--- config.mk ---
export PLATFORM = asap7
export DESIGN_NAME = usb_cmd_parser
export DESIGN_NICKNAME = d
export VERILOG_FILES = /design/src/rtl/usb_cmd_parser.sv
export SDC_FILE = /design/constraint.sdc
export NUM_CORES = 1
export LEC_CHECK = 0
export BUFFER_PORTS_ARGS = -buffer_cell BUFx2_ASAP7_75t_R
export CORE_UTILIZATION = 63
export CORNER = WC
export CTS_CLUSTER_DIAMETER = 15
export CTS_CLUSTER_SIZE = 40
export DETAILED_ROUTE_END_ITERATION = 10
export PLACE_DENSITY = 0.86
export SETUP_SLACK_MARGIN = 15.0
export SLEW_MARGIN = 25
export SYNTH_ARGS = -nofsm -noshare
export SYNTH_HDL_FRONTEND = slang
export SYNTH_SLANG_ARGS = --single-unit
export TNS_END_PERCENT = 20
--- constraint.sdc ---
# times in ps, capacitances in fF
create_clock -name clk50 -period 1050 [get_ports clk50]
set_clock_uncertainty 5 [all_clocks]
set_input_delay 105 -clock clk50 [delete_from_list [all_inputs] [get_ports clk50]]
set_output_delay 105 -clock clk50 [all_outputs]
set_load 2 [all_outputs]
--- src/rtl/usb_cmd_parser.sv ---
// usb_cmd_parser: pops bytes from a non-showahead USB FIFO, frames
// SYNC/OPCODE/LEN/payload/CSUM packets, streams the payload with
// valid/ready handshaking and keeps a saturating count of bad packets.
// Optional build macro USB_PARSER_TIMEOUT_EN abandons a packet after
// TIMEOUT_CYC idle cycles; without it a stalled packet waits forever.
module usb_cmd_parser #(
    parameter int unsigned MAX_LEN     = 64,
    parameter logic [7:0]  SYNC_BYTE   = 8'hA5,
    parameter int unsigned TIMEOUT_CYC = 50000
) (
    input  logic        clk50,
    input  logic        aclr,
    input  logic [7:0]  fifo_q,
    input  logic        fifo_rdempty,
    output logic        fifo_rdreq,
    output logic        cmd_start,
    output logic [7:0]  cmd_opcode,
    output logic [7:0]  cmd_len,
    output logic [7:0]  pay_data,
    output logic        pay_valid,
    input  logic        pay_ready,
    output logic        pkt_done,
    output logic        pkt_err,
    output logic [15:0] err_cnt
);

    typedef enum logic [2:0] {S_HUNT, S_OPC, S_LEN, S_PAY, S_CSUM} state_t;

    state_t      r_state, w_state_n;
    logic        r_rd_pend;
    logic [7:0]  r_opc, w_opc_n;
    logic [7:0]  r_csum, w_csum_n;
    logic [7:0]  r_remain, w_remain_n;
    logic        r_cmd_start, w_cmd_start_n;
    logic [7:0]  r_cmd_opcode, w_cmd_opcode_n;
    logic [7:0]  r_cmd_len, w_cmd_len_n;
    logic [7:0]  r_pay_data, w_pay_data_n;
    logic        r_pay_valid, w_pay_valid_n;
    logic        r_pkt_done, w_pkt_done_n;
    logic        r_pkt_err, w_pkt_err_n;
    logic [15:0] r_err_cnt, w_err_cnt_n;
    logic        w_cap, w_xfer, w_bad, w_rdreq;
`ifdef USB_PARSER_TIMEOUT_EN
    logic [31:0] r_idle, w_idle_n;
`else
    logic        w_unused_timeout;
    assign w_unused_timeout = (TIMEOUT_CYC == 0);
`endif

    // A pop is issued only with one byte in flight at most and never while
    // the payload stage is stalled, so a captured byte always has a home.
    assign w_rdreq = !aclr && !fifo_rdempty && !r_rd_pend && !(r_pay_valid && !pay_ready);
    assign w_cap   = r_rd_pend;
    assign w_xfer  = r_pay_valid && pay_ready;

    // Next-state and next-output computation for the packet FSM.
    always_comb begin
        w_state_n      = r_state;
        w_opc_n        = r_opc;
        w_csum_n       = r_csum;
        w_remain_n     = r_remain;
        w_cmd_start_n  = 1'b0;
        w_cmd_opcode_n = r_cmd_opcode;
        w_cmd_len_n    = r_cmd_len;
        w_pay_data_n   = r_pay_data;
        w_pay_valid_n  = r_pay_valid;
        w_pkt_done_n   = 1'b0;
        w_pkt_err_n    = r_pkt_err;
        w_bad          = 1'b0;

        if (w_xfer) begin
            w_pay_valid_n = 1'b0;
            w_remain_n    = r_remain - 8'd1;
            if (r_remain == 8'd1) w_state_n = S_CSUM;
        end

        if (w_cap) begin
            unique case (r_state)
                S_HUNT: if (fifo_q == SYNC_BYTE) w_state_n = S_OPC;
                S_OPC: begin
                    w_opc_n   = fifo_q;
                    w_csum_n  = fifo_q;
                    w_state_n = S_LEN;
                end
                S_LEN: begin
                    if (fifo_q == 8'd0 || 32'(fifo_q) > MAX_LEN) begin
                        w_pkt_done_n = 1'b1;
                        w_pkt_err_n  = 1'b1;
                        w_bad        = 1'b1;
                        w_state_n    = S_HUNT;
                    end else begin
                        w_cmd_opcode_n = r_opc;
                        w_cmd_len_n    = fifo_q;
                        w_cmd_start_n  = 1'b1;
                        w_remain_n     = fifo_q;
                        w_csum_n       = r_csum ^ fifo_q;
                        w_state_n      = S_PAY;
                    end
                end
                S_PAY: begin
                    w_pay_data_n  = fifo_q;
                    w_pay_valid_n = 1'b1;
                    w_csum_n      = r_csum ^ fifo_q;
                end
                S_CSUM: begin
                    w_pkt_done_n = 1'b1;
                    w_pkt_err_n  = (fifo_q != r_csum);
                    w_bad        = (fifo_q != r_csum);
                    w_state_n    = S_HUNT;
                end
                default: w_state_n = S_HUNT;
            endcase
        end

`ifdef USB_PARSER_TIMEOUT_EN
        w_idle_n = '0;
        if (r_state != S_HUNT && !w_cap && !w_xfer) begin
            w_idle_n = r_idle + 32'd1;
            if (w_idle_n >= TIMEOUT_CYC) begin
                w_idle_n      = '0;
                w_pkt_done_n  = 1'b1;
                w_pkt_err_n   = 1'b1;
                w_bad         = 1'b1;
                w_pay_valid_n = 1'b0;
                w_state_n     = S_HUNT;
            end
        end
`endif

        w_err_cnt_n = r_err_cnt;
        if (w_bad && r_err_cnt != 16'hFFFF) w_err_cnt_n = r_err_cnt + 16'd1;
    end

    // State and output registers; reset drops any packet in progress.
    always_ff @(posedge clk50 or posedge aclr) begin
        if (aclr) begin
            r_state      <= S_HUNT;
            r_rd_pend    <= 1'b0;
            r_opc        <= '0;
            r_csum       <= '0;
            r_remain     <= '0;
            r_cmd_start  <= 1'b0;
            r_cmd_opcode <= '0;
            r_cmd_len    <= '0;
            r_pay_data   <= '0;
            r_pay_valid  <= 1'b0;
            r_pkt_done   <= 1'b0;
            r_pkt_err    <= 1'b0;
            r_err_cnt    <= '0;
`ifdef USB_PARSER_TIMEOUT_EN
            r_idle       <= '0;
`endif
        end else begin
            r_state      <= w_state_n;
            r_rd_pend    <= w_rdreq;
            r_opc        <= w_opc_n;
            r_csum       <= w_csum_n;
            r_remain     <= w_remain_n;
            r_cmd_start  <= w_cmd_start_n;
            r_cmd_opcode <= w_cmd_opcode_n;
            r_cmd_len    <= w_cmd_len_n;
            r_pay_data   <= w_pay_data_n;
            r_pay_valid  <= w_pay_valid_n;
            r_pkt_done   <= w_pkt_done_n;
            r_pkt_err    <= w_pkt_err_n;
            r_err_cnt    <= w_err_cnt_n;
`ifdef USB_PARSER_TIMEOUT_EN
            r_idle       <= w_idle_n;
`endif
        end
    end

    assign fifo_rdreq = w_rdreq;
    assign cmd_start  = r_cmd_start;
    assign cmd_opcode = r_cmd_opcode;
    assign cmd_len    = r_cmd_len;
    assign pay_data   = r_pay_data;
    assign pay_valid  = r_pay_valid;
    assign pkt_done   = r_pkt_done;
    assign pkt_err    = r_pkt_err;
    assign err_cnt    = r_err_cnt;

endmodule

* After elaboration in Yosys (flattened, before gate mapping) *
Cells that the tools add are included.
Widths: inputs -> output; s select.

storage, ports and cells
  flip-flop bits (word level) = 72
  output and inout port bits = 45
  word-level logic and storage cells = 74

operators by class
  $add $sub $neg = 2
  $lt $le $gt $ge = 1
  eq/ne operators = 10
  mux-type cells = 25
  bitwise gates (word level) = 2
  reduce and logical (&&, ||, !) cells = 21

operators with widths
  cell                   number
  $mux 8                 5
  $pmux 8 s3             1
  $add 16x1->16 const B  1
  $ne 16x16->1 const B   1
  $mux 3                 4
  $pmux 3 s4             1
  $mux 1                 10
  $reduce_and 3->1       3
  $eq 8x1->1 const B     1
  $eq 8x8->1 const B     1
  $gt 8x7->1 const B     1
  $logic_not 8->1        1
  $ne 8x8->1             1
  $sub 8x1->8 const B    1
  $xor 8x8->8            1
  $eq 3x2->1 const B     2
  $logic_and 1x1->1      6
  $pmux 1 s2             3
  $logic_not 1->1        5
  $ne 2x2->1 const B     2
  $reduce_and 2->1       2
  $eq 3x1->1 const B     1
  $eq 3x3->1 const B     1
  $logic_not 3->1        1
  other kinds (5)        5

* Depth between registers and ports, before layout *
Gate-level depths: netlist (run 1).

  depth after elaboration = 6
  gate-level depth with buffers = 9

* Least setup slack after synthesis (run 1) *
OpenSTA, ideal clock, no wires.

  path kind = flip-flop to flip-flop
  start point = register r_err_cnt[1], in the netlist err_cnt[1]
  end point = register r_err_cnt[4], in the netlist err_cnt[4]
  setup time = 39.1 ps
  arrival = 439.9 ps
  setup slack = 566.0 ps
  stages on the path, launching flop included = 7
  buffers on the path = 1
  clock period less this slack = 484.0 ps
  cells stage by stage = DFFASRHQNx1 -> OR5x1 -> OR5x1 -> OR4x1 -> BUFx6f -> AND5x1 -> XNOR2x1

between the ends
  longest elaborated chain between the ends = 2
  elaborated cells on any way between the ends = 3
  those cells by class = add/sub: 1; eq/ne: 1; reduce/logical: 1

RTL lines
  item                                                                   RTL line  text
  start: declaration                                                     41        logic [15:0] r_err_cnt, w_err_cnt_n;
  start signal: assignment                                               166       r_err_cnt <= w_err_cnt_n;
  parallel branches: the longest is 2 deep, another holds $add 16x1->16  n/a

Several ways; the timed one is not identified.
A chain may end at the register's enable or synchronous reset.

* Worst setup path after layout (run 1) *
  start point = register r_rd_pend
  end point = register r_csum[3]

between the ends
  longest elaborated chain between the ends = 1

RTL lines
  item                        RTL line  text
  start: declaration          30        logic r_rd_pend;
  start signal: assignment    155       r_rd_pend <= w_rdreq;
  $reduce_and 3->1 (no line)  n/a
  end signal: assignment      157       r_csum <= w_csum_n;
  end: declaration            32        logic [7:0] r_csum, w_csum_n;

No other way between the ends.

==> impl_metrics.tcl, run 1 <==
set metrics [dict create \
    drv_slew 0 \
    port_buffers 56 \
    setup_viol 0 \
    postCtsHoldBufs 0 \
    cts_post_setup_buffers_inserted 0 \
    root_buffer "BUFx2" \
    yosys.area_share.simple_pct 16.81 \
    ant_nets 0 \
    synth_fa_ha_area_share_pct 0 \
    tritoncts "done" \
    grt_max_degree 49 \
    layout_setup_ws_ps 469.3 \
    gp_congestion 0.5285 \
    status "finished clean" \
    drt_wl_total_um 978 \
    rows 34 \
    cts_resized 0 \
    yosysMostFrequentCell "DFFASRHQNx1" \
    yosys_warnings 1 \
    async_reset_ff_share_pct 100.0 \
    startpoint_type "register" \
    hold_depth 2 \
    wl_per_cell_um 1.737 \
    diodes 0 \
    fp.dieW_um 11.31 \
    core_area_sq_um 84.77 \
    avgViaCountPerCell 6.494 \
    crit_end "r_csum[3]" \
    relSlewSlack_pct 26.45 \
    h-tree-depth 3 \
    max_freq_mhz 1722 \
    track_usage_pct 9.861 \
    cts_buffers 9 \
    yosysTopAreaCell "DFFASRHQNx1" \
    syn2layout_area_growth_pct 18.26 \
    worstReg2RegEnd "r_csum[3]" \
    r2r_setup_slack_ps 469 \
    rsz0062_at_grt "no" \
    dieArea_sq_um 128.0 \
    period_share_pct 55.31 \
    finalSetupTns_ps 0 \
    wl_m2_um 325 \
    first_pass_iters 4 \
    crit_arrival_ps 637 \
    synth_commonest_cells "72 x DFFASRHQNx1, 66 x INVx1, 37 x OA21x2, 25 x NAND2x1, 18 x AOI21x1" \
    synth_cell_types 30 \
    ys_ff_latch 72 \
    drv_cap 0 \
    vias 3656 \
    ys_seq_area_share_pct 49.96 \
    wl_m3_um 492 \
    leakage_nw 671.1 \
    critPathMaxFanout 30 \
    synth_ff_type "DFFASRHQNx1" \
    startpoint "r_rd_pend" \
    r2r_start "r_rd_pend" \
    die_y_um 11.31 \
    worstSetupPathType "reg2reg" \
    min_period_ps 580.7 \
    grt_first_pass_wirelength_um 1606 \
    post-route-drc-count 0 \
    whs_ps 13.60 \
    pre_cts_slack_ps 350.5 \
    syn_avg_cell_area_sq_um 0.1509 \
    synth_compound_area_share_pct 17.96 \
    grt_pass1_vias 3512 \
    start_util_pct 64.45 \
    dr_wl_m4_um 115 \
    synth_top_area_share_pct 49.96 \
    dp_hpwl_um 733.7 \
    clock_path_buffers 2 \
    hp-class "in2reg" \
    clk_latency_ps 99 \
    synth_comb_area_leader "compound AO/OA/AOI/OAI gates" \
    power.density_nw_per_um2 2123 \
    hold_viol 0 \
    drtIter0Drc 115 \
    yosys-top-cells-area "DFFASRHQNx1 50%, OA21x2 6.9%, INVx1 5.3%" \
    drive_gt1_share_pct 31.31 \
    vdd_ir_drop_max_v 0.001248 \
    tightest_slew_ps 235.4 \
    clk_pin_slew_ps 61 \
    cts.sinks 72 \
    final_nets 502 \
    critPathRequiredTime_ps 1107 \
    synth_xor_area_share_pct 7.926 \
    netlist_instances 362 \
    grt.overflow.total 0 \
    syn_area_sq_um 54.63 \
    worst_setup_path_end_kind "register" \
    ioPinCount 57 \
    reg2regPathDepth 6 \
]
==> critical path: stages, from the launching register on <==
cell and delay, ps:
DFFASRHQNx1 143, INVx1 56, AND4x1 62, OAI21x1 38, INVx2 92, NOR2x1 106, AOI221x1 36
==> area by class of cell <==
class                   count  area [sq um]
clock buffers              13         1.283
inverters                  66         2.931
well taps                  68         1.983
tie cells                  72         3.149
repair buffers             59         4.359
multi-input cells         210         23.33
clock inverters             3        0.2770
fillers                   426         20.16
flip-flops and latches     72         27.29
==> per-layer routing <==
metal	vias up	part of all wire, %	GRT usage [%]
M7	-	0	0
M6	0	0	0
M5	0	4.5	3.931
M4	48	12	3.116
M3	262	50	19.60
M2	1997	33	22.22
M1	1349	-	-
==> how the worst min path moves through the flow <==
stage / from / endpoint / slack [ps]
6_report: pay_ready / pay_valid / 14
5_1_grt: pay_ready / pay_valid / 6
4_1_cts: pay_ready / pay_valid / 11
3_5_place_dp: cmd_len[3] / cmd_len[3] / 80
3_3_place_gp: cmd_len[2] / cmd_len[2] / 80
2_1_floorplan: cmd_len[0] / cmd_len[0] / 76
==> cell families after synthesis <==
kind of cell,Yosys count
xor gates and xnor gates,26
other,1
DFF,72
AOI/OAI and AO/OA,85
and+or+nand+nor,99
buffers and inverters,79
==> flip-flops by register name, summed over array words and instances (netlist names), 3 cells and up <==
signal / flops
err_cnt: 16
r_csum: 8
r_remain: 8
r_opc: 8
r_state: 3
cmd_opcode: 8
pay_data: 8
cmd_len: 8
==> cell usage in the layout (no fill, tap or decap), drive strengths merged <==
master	n
OR3	5
AND3	16
AO221	2
TIEHI	72
OA211	3
AOI221	7
AND2	15
BUF	72
OAI21	4
AOI211	2
NOR2	16
OR2	2
DFFASRHQN	72
AOI21	18
NOR3	1
OR5	3
AND5	3
OR4	2
INV	69
AO21	12
OA21	37
XNOR2	14
XOR2	12
AND4	11
NAND2	25
==> report_power, final <==
group | internal [mW] | switching (mW) | leakage [nW]
Clock | 0.0169 | 0.0226 | 24.9
Sequential | 0.0547 | 0.00778 | 160
Combinational | 0.0156 | 0.0188 | 486
==> per-stage QoR <==
| step | instance area (sq um) | util, % | total power [mW] | cells |
|---|---|---|---|---|
| after global placement | 62.84 | 74.13 | 0.09825 | 545 |
| after CTS | 64.40 | 75.97 | 0.1375 | 561 |
| after global routing | 64.60 | 76.21 | 0.1420 | 563 |
| after detailed placement | 62.84 | 74.13 | 0.09919 | 545 |
| final | 64.60 | 76.21 | 0.1372 | 563 |
| after floorplan | 57.74 | - | 0.08884 | 433 |
(Power assumes the default switching activity.)
==> run 2: changes to the inputs <==
Settings changed: CORE_UTILIZATION 63 to 52, PLACE_DENSITY 0.86 to 0.76.
Clock period 1050 ps to 530 ps, I/O delays scaled along.
==> impl_metrics.tcl, run 2 (synthesized netlist as in run 1, its figures left out) <==
set metrics [dict create \
    drv_slew 0 \
    startpoint "err_cnt[11]" \
    final_nets 541 \
    seq_power_share_pct 42.7 \
    worstReg2RegEnd "err_cnt[4]" \
    power.density_nw_per_um2 4086 \
    cp_slowest_stage_delay_ps 104 \
    tightest_slew_ps 221.9 \
    critPathRequiredTime_ps 598 \
    cts_buffers 9 \
    clk_pin_slew_ps 62 \
    r2r_start "err_cnt[11]" \
    status "finished clean" \
    startpoint_type "register" \
    busiest_layer "M2" \
    drv_cap 0 \
    use_m2_pct 18.38 \
    grt_use_m3_pct 16.97 \
    grt_max_degree 38 \
    die_y_um 12.25 \
    period_share_pct 94.60 \
    final_common_cell "BUFx2" \
    worstSetupPathType "reg2reg" \
    critPathMaxFanout 8 \
    avgViaCountPerCell 6.242 \
    finalSetupTns_ps 0 \
    syn2layout_area_growth_pct 23.43 \
    worst_setup_path_end_kind "register" \
    min_period_ps 501.4 \
    power.clock.fraction_pct 25.7 \
    gp_congestion 0.5444 \
    dpl.cell_count 573 \
    internal_power_mw 0.1719 \
    cp_common_cell "OR5x1" \
    hp-class "in2async" \
    pwr-share-comb_pct 31.6 \
    dp_hpwl_um 734.9 \
    p_switching_mw 0.1029 \
    track_usage_pct 8.317 \
    cts.sinks 72 \
    r2r_setup_slack_ps 29 \
    leakage_nw 717.0 \
    reg2regPathDepth 6 \
    fillers 554 \
    grt_first_pass_wirelength_um 1600 \
    grt_use_m4_pct 2.138 \
    fp.dieW_um 12.25 \
    start_util_pct 53.58 \
    ant_nets 0 \
    grt_pass1_vias 3489 \
    cpMaxStageDelayCell "DFFASRHQNx1" \
    first_pass_iters 4 \
    crit_arrival_ps 570 \
    wl_per_cell_um 1.627 \
    rsz0062_at_grt "no" \
    h-tree-depth 3 \
    root_buffer "BUFx2" \
    vias 3795 \
    path_cells "OR5x1 > OR5x1 > OR4x1 > BUFx3 > AND5x1 > XNOR2x1" \
    drive_gt1_share_pct 36.33 \
    diodes 0 \
    largest_reg_flops 16 \
    max_freq_mhz 1995 \
    ioPinCount 57 \
    hold_viol 0 \
    final_cell_mix "104 x BUFx2, 72 x DFFASRHQNx1, 72 x TIEHIx1" \
    rows 37 \
    tritoncts "done" \
    relSlewSlack_pct 30.67 \
    grt.overflow.total 0 \
    clock_path_buffers 2 \
    dieArea_sq_um 150.0 \
    port_buffers 56 \
    fin_cells 608 \
    setup_viol 0 \
    core_area_sq_um 102.0 \
    clk_latency_ps 100 \
    drt_wl_total_um 989 \
    vdd_ir_drop_max_v 0.003155 \
    post-route-drc-count 0 \
    drtIter0Drc 56 \
    switching_share_pct 37.36 \
]
-- run 2: cell types whose count changed in the layout (fill, tap and decap cells not counted) --
cell / change
INVx6: -1
INVx5: +1
BUFx4f: -1
INVx4: +3
BUFx8: -1
BUFx10: -1
BUFx3: +1
BUFx5: +1
BUFx2: +37
-- run 2: through the flow --
step,worst slack (ps),hold WS [ps],util (%),power [mW],cell area [sq um]
after floorplan,46.04,40.52,-,0.1754,57.74
after global placement,35.59,71.89,63.43,0.2025,64.68
after detailed placement,24.72,72.19,63.43,0.2038,64.68
after CTS,18.06,2.715,65.55,0.2738,66.83
after global routing,19.20,1.969,66.14,0.2876,67.43
final,28.63,8.873,66.14,0.2755,67.43
-- run 2: worst max path at each step --
stage	end	slack, ps	depth (start not counted)
finish	err_cnt[4]	29	6
global route	err_cnt[4]	19	6
CTS	err_cnt[4]	18	6
detailed placement	err_cnt[4]	25	6
global placement	err_cnt[4]	36	6
floorplan	err_cnt[4]	46	6
-- run 2: cell type report --
type	count	area [sq um]	share of cell area, %
Clock buffer	10	0.8311	1.232
Clock inverter	6	0.5249	0.7784
Sequential cell	72	27.29	40.48
Multi-Input combinational cell	210	23.33	34.59
Timing Repair Buffer	98	7.217	10.70
Inverter	66	2.931	4.346
Tap cell	74	2.158	3.200
Tie cell	72	3.149	4.670
-- run 2: timing repair --
| item | in CTS | in global routing |
|---|---|---|
| setup buffers | 0 | 6 |
| resized for setup | 0 | 1 |
| hold buffers | 11 | 2 |
| endpoints found under the hold margin | 54 | 2 |
| endpoints found under the setup margin | 0 | 7 |
-- run 2: power by group through the flow --
stage	Combinational, mW	Sequential [mW]	Clock, mW
after floorplan	0.0511	0.124	0
after global placement	0.0819	0.121	0
after detailed placement	0.0827	0.121	0
after CTS	0.0840	0.118	0.0716
after global routing	0.0925	0.119	0.0762
final	0.0871	0.118	0.0708
-- run 2: critical path: cells and delay by family, from the launching register on --
kind	cells	cell delay (ps)
AND/OR/NAND/NOR	4	296
flip-flops	1	104
buffers and inverters	1	47
XOR/XNOR	1	19
-- run 2: per-layer routing --
layer	share of wire (%)	routed length [um]	up-vias
M1	-	-	1430
M2	37	367	2126
M3	51	503	195
M6	0	0	0
M7	0	0	-
M5	3.7	37	0
M4	8.0	79	44
==> run 3: changes to the inputs <==
Settings changed: CORE_UTILIZATION 52 to 58, CTS_CLUSTER_SIZE 40 to not set, PLACE_DENSITY 0.76 to 0.81.
Clock period 530 ps to 480 ps, I/O delays scaled along.
==> impl_metrics.tcl, run 3 (synthesized netlist as in run 1, its figures left out) <==
set metrics [dict create \
    status "finished clean" \
    setup_viol 0 \
    path_cells "OR5x1 > OR5x1 > OR4x1 > AND4x2 > AND3x2 > XNOR2x1" \
    cts.sinks 72 \
    min-delay-start "pay_ready" \
    grt_max_degree 46 \
    clk_pin_slew_ps 55 \
    drtIter0Drc 73 \
    syn2layout_area_growth_pct 25.59 \
    total_power_mw 0.3133 \
    clk_latency_ps 97 \
    diodes 0 \
    grt_use_m3_pct 19.73 \
    cts_buffers 9 \
    reg2regPathDepth 6 \
    worst_setup_path_end_kind "register" \
    crit_arrival_ps 528 \
    ioPinCount 57 \
    largest_reg_flops 16 \
    crit_buf_inv 0 \
    hold_viol 0 \
    layout_setup_ws_ps 9.071 \
    core_area_sq_um 91.34 \
    drive_gt1_share_pct 37.82 \
    drt_wl_total_um 989 \
    avgViaCountPerCell 6.243 \
    post-route-drc-count 0 \
    worstReg2RegEnd "err_cnt[13]" \
    r2r_setup_slack_ps 9 \
    grt_first_pass_wirelength_um 1674 \
    worstSetupPathType "reg2reg" \
    rows 35 \
    cp_common_cell "OR5x1" \
    min_period_ps 470.9 \
    wl_m2_um 338 \
    final_cell_mix "111 x BUFx2, 72 x DFFASRHQNx1, 72 x TIEHIx1" \
    port_buffers 56 \
    clock_path_buffers 2 \
    cpMaxStageDelayCell "DFFASRHQNx1" \
    grt.overflow.total 0 \
    root_buffer "BUFx2" \
    start_util_pct 59.81 \
    power.density_nw_per_um2 4566 \
    critPathMaxFanout 4 \
    period_share_pct 98.11 \
    ant_nets 0 \
    pre_cts_slack_ps 7.590 \
    relSlewSlack_pct 31.09 \
    hp-class "in2reg" \
    wl_per_cell_um 1.616 \
    finalSetupTns_ps 0 \
    first_pass_iters 4 \
    drv_slew 0 \
    grt_use_m4_pct 2.851 \
    final_util_pct 75.12 \
    startpoint_type "register" \
    r2r_start "err_cnt[4]" \
    final_common_cell "BUFx2" \
    die_y_um 11.71 \
    tritoncts "done" \
    final_nets 549 \
    wl_m3_um 514 \
    dp_hpwl_um 736 \
    busiest_layer "M2" \
    critPathRequiredTime_ps 537 \
    max_freq_mhz 2123 \
    gp_congestion 0.5095 \
    use_m2_pct 20.97 \
    grt_pass1_vias 3645 \
    whs_endpoint "pay_valid" \
    leakage_nw 750.7 \
    vdd_ir_drop_max_v 0.002767 \
    cp_slowest_stage_delay_ps 104 \
    fp.dieW_um 11.71 \
    track_usage_pct 9.389 \
    dieArea_sq_um 137.0 \
    hold_depth 4 \
    h-tree-depth 3 \
    rsz0062_at_grt "yes" \
    tightest_slew_ps 220.5 \
    dr_wl_m4_um 102 \
    cpLargestDelayFamily "simple AND/OR/NAND/NOR gates" \
    vias 3821 \
    drv_cap 0 \
]
[run 3: changes by cell type in the layout (fill, tap and decap cells not counted), sizes merged]
| cell | delta |
|---|---|
| BUF | +11 |
| INV | -3 |
[run 3: tightest hold or removal path: stages]
cell and delay [ps]:
BUFx2 19, BUFx2 28, BUFx2 28, OAI21x1 13
[run 3: report_power, final]
part | switching, mW | internal [mW] | leakage (nW) | total [mW]
Clock | 0.0484 | 0.0381 | 25.5 | 0.0865
Sequential | 0.00957 | 0.120 | 160 | 0.129
Combinational | 0.0525 | 0.0443 | 565 | 0.0974
Total | 0.110 | 0.202 | 751 | 0.313
[run 3: cell type report]
type	instances	area, sq um
Sequential cell	72	27.29
Multi-Input combinational cell	210	23.58
Fill cell	493	22.73
Timing Repair Buffer	106	8.034
Tie cell	72	3.149
Inverter	66	2.945
Tap cell	70	2.041
Clock buffer	13	1.312
Clock inverter	3	0.2624
[run 3: how the worst max path moves through the flow]
stage,to,slack [ps],start,cells past startpoint
after global placement,r_csum[7],13,r_rd_pend,8
final,err_cnt[13],9,err_cnt[4],6
after global routing,err_cnt[13],-7,err_cnt[4],6
after CTS,err_cnt[4],6,err_cnt[11],6
after detailed placement,r_csum[7],8,r_rd_pend,8
after floorplan,err_cnt[13],8,err_cnt[1],6
[run 3: what timing repair did]
action | 4_1_cts | 5_1_grt
pin swaps | 1 | 1
gates resized for setup | 1 | 3
setup endpoints to repair | 19 | 22
hold buffers | 11 | 0
setup buffers | 3 | 2
endpoints found under the hold margin | 60 | 0
[run 3: per-stage QoR]
stage | std cells | cell area, sq um | hold WS (ps)
final | 612 | 68.61 | 6.195
after CTS | 610 | 68.35 | 1.164
after global placement | 580 | 65.62 | 66.66
after floorplan | 433 | 57.91 | 35.52
after global routing | 612 | 68.61 | 0.2576
after detailed placement | 580 | 65.62 | 68.28
[run 3: routing by layer]
layer | vias to the layer above | share of wire (%)
M6 | 0 | 0
M3 | 229 | 52
M2 | 2103 | 34
M1 | 1447 | -
M7 | - | 0
M5 | 0 | 3.4
M4 | 42 | 10
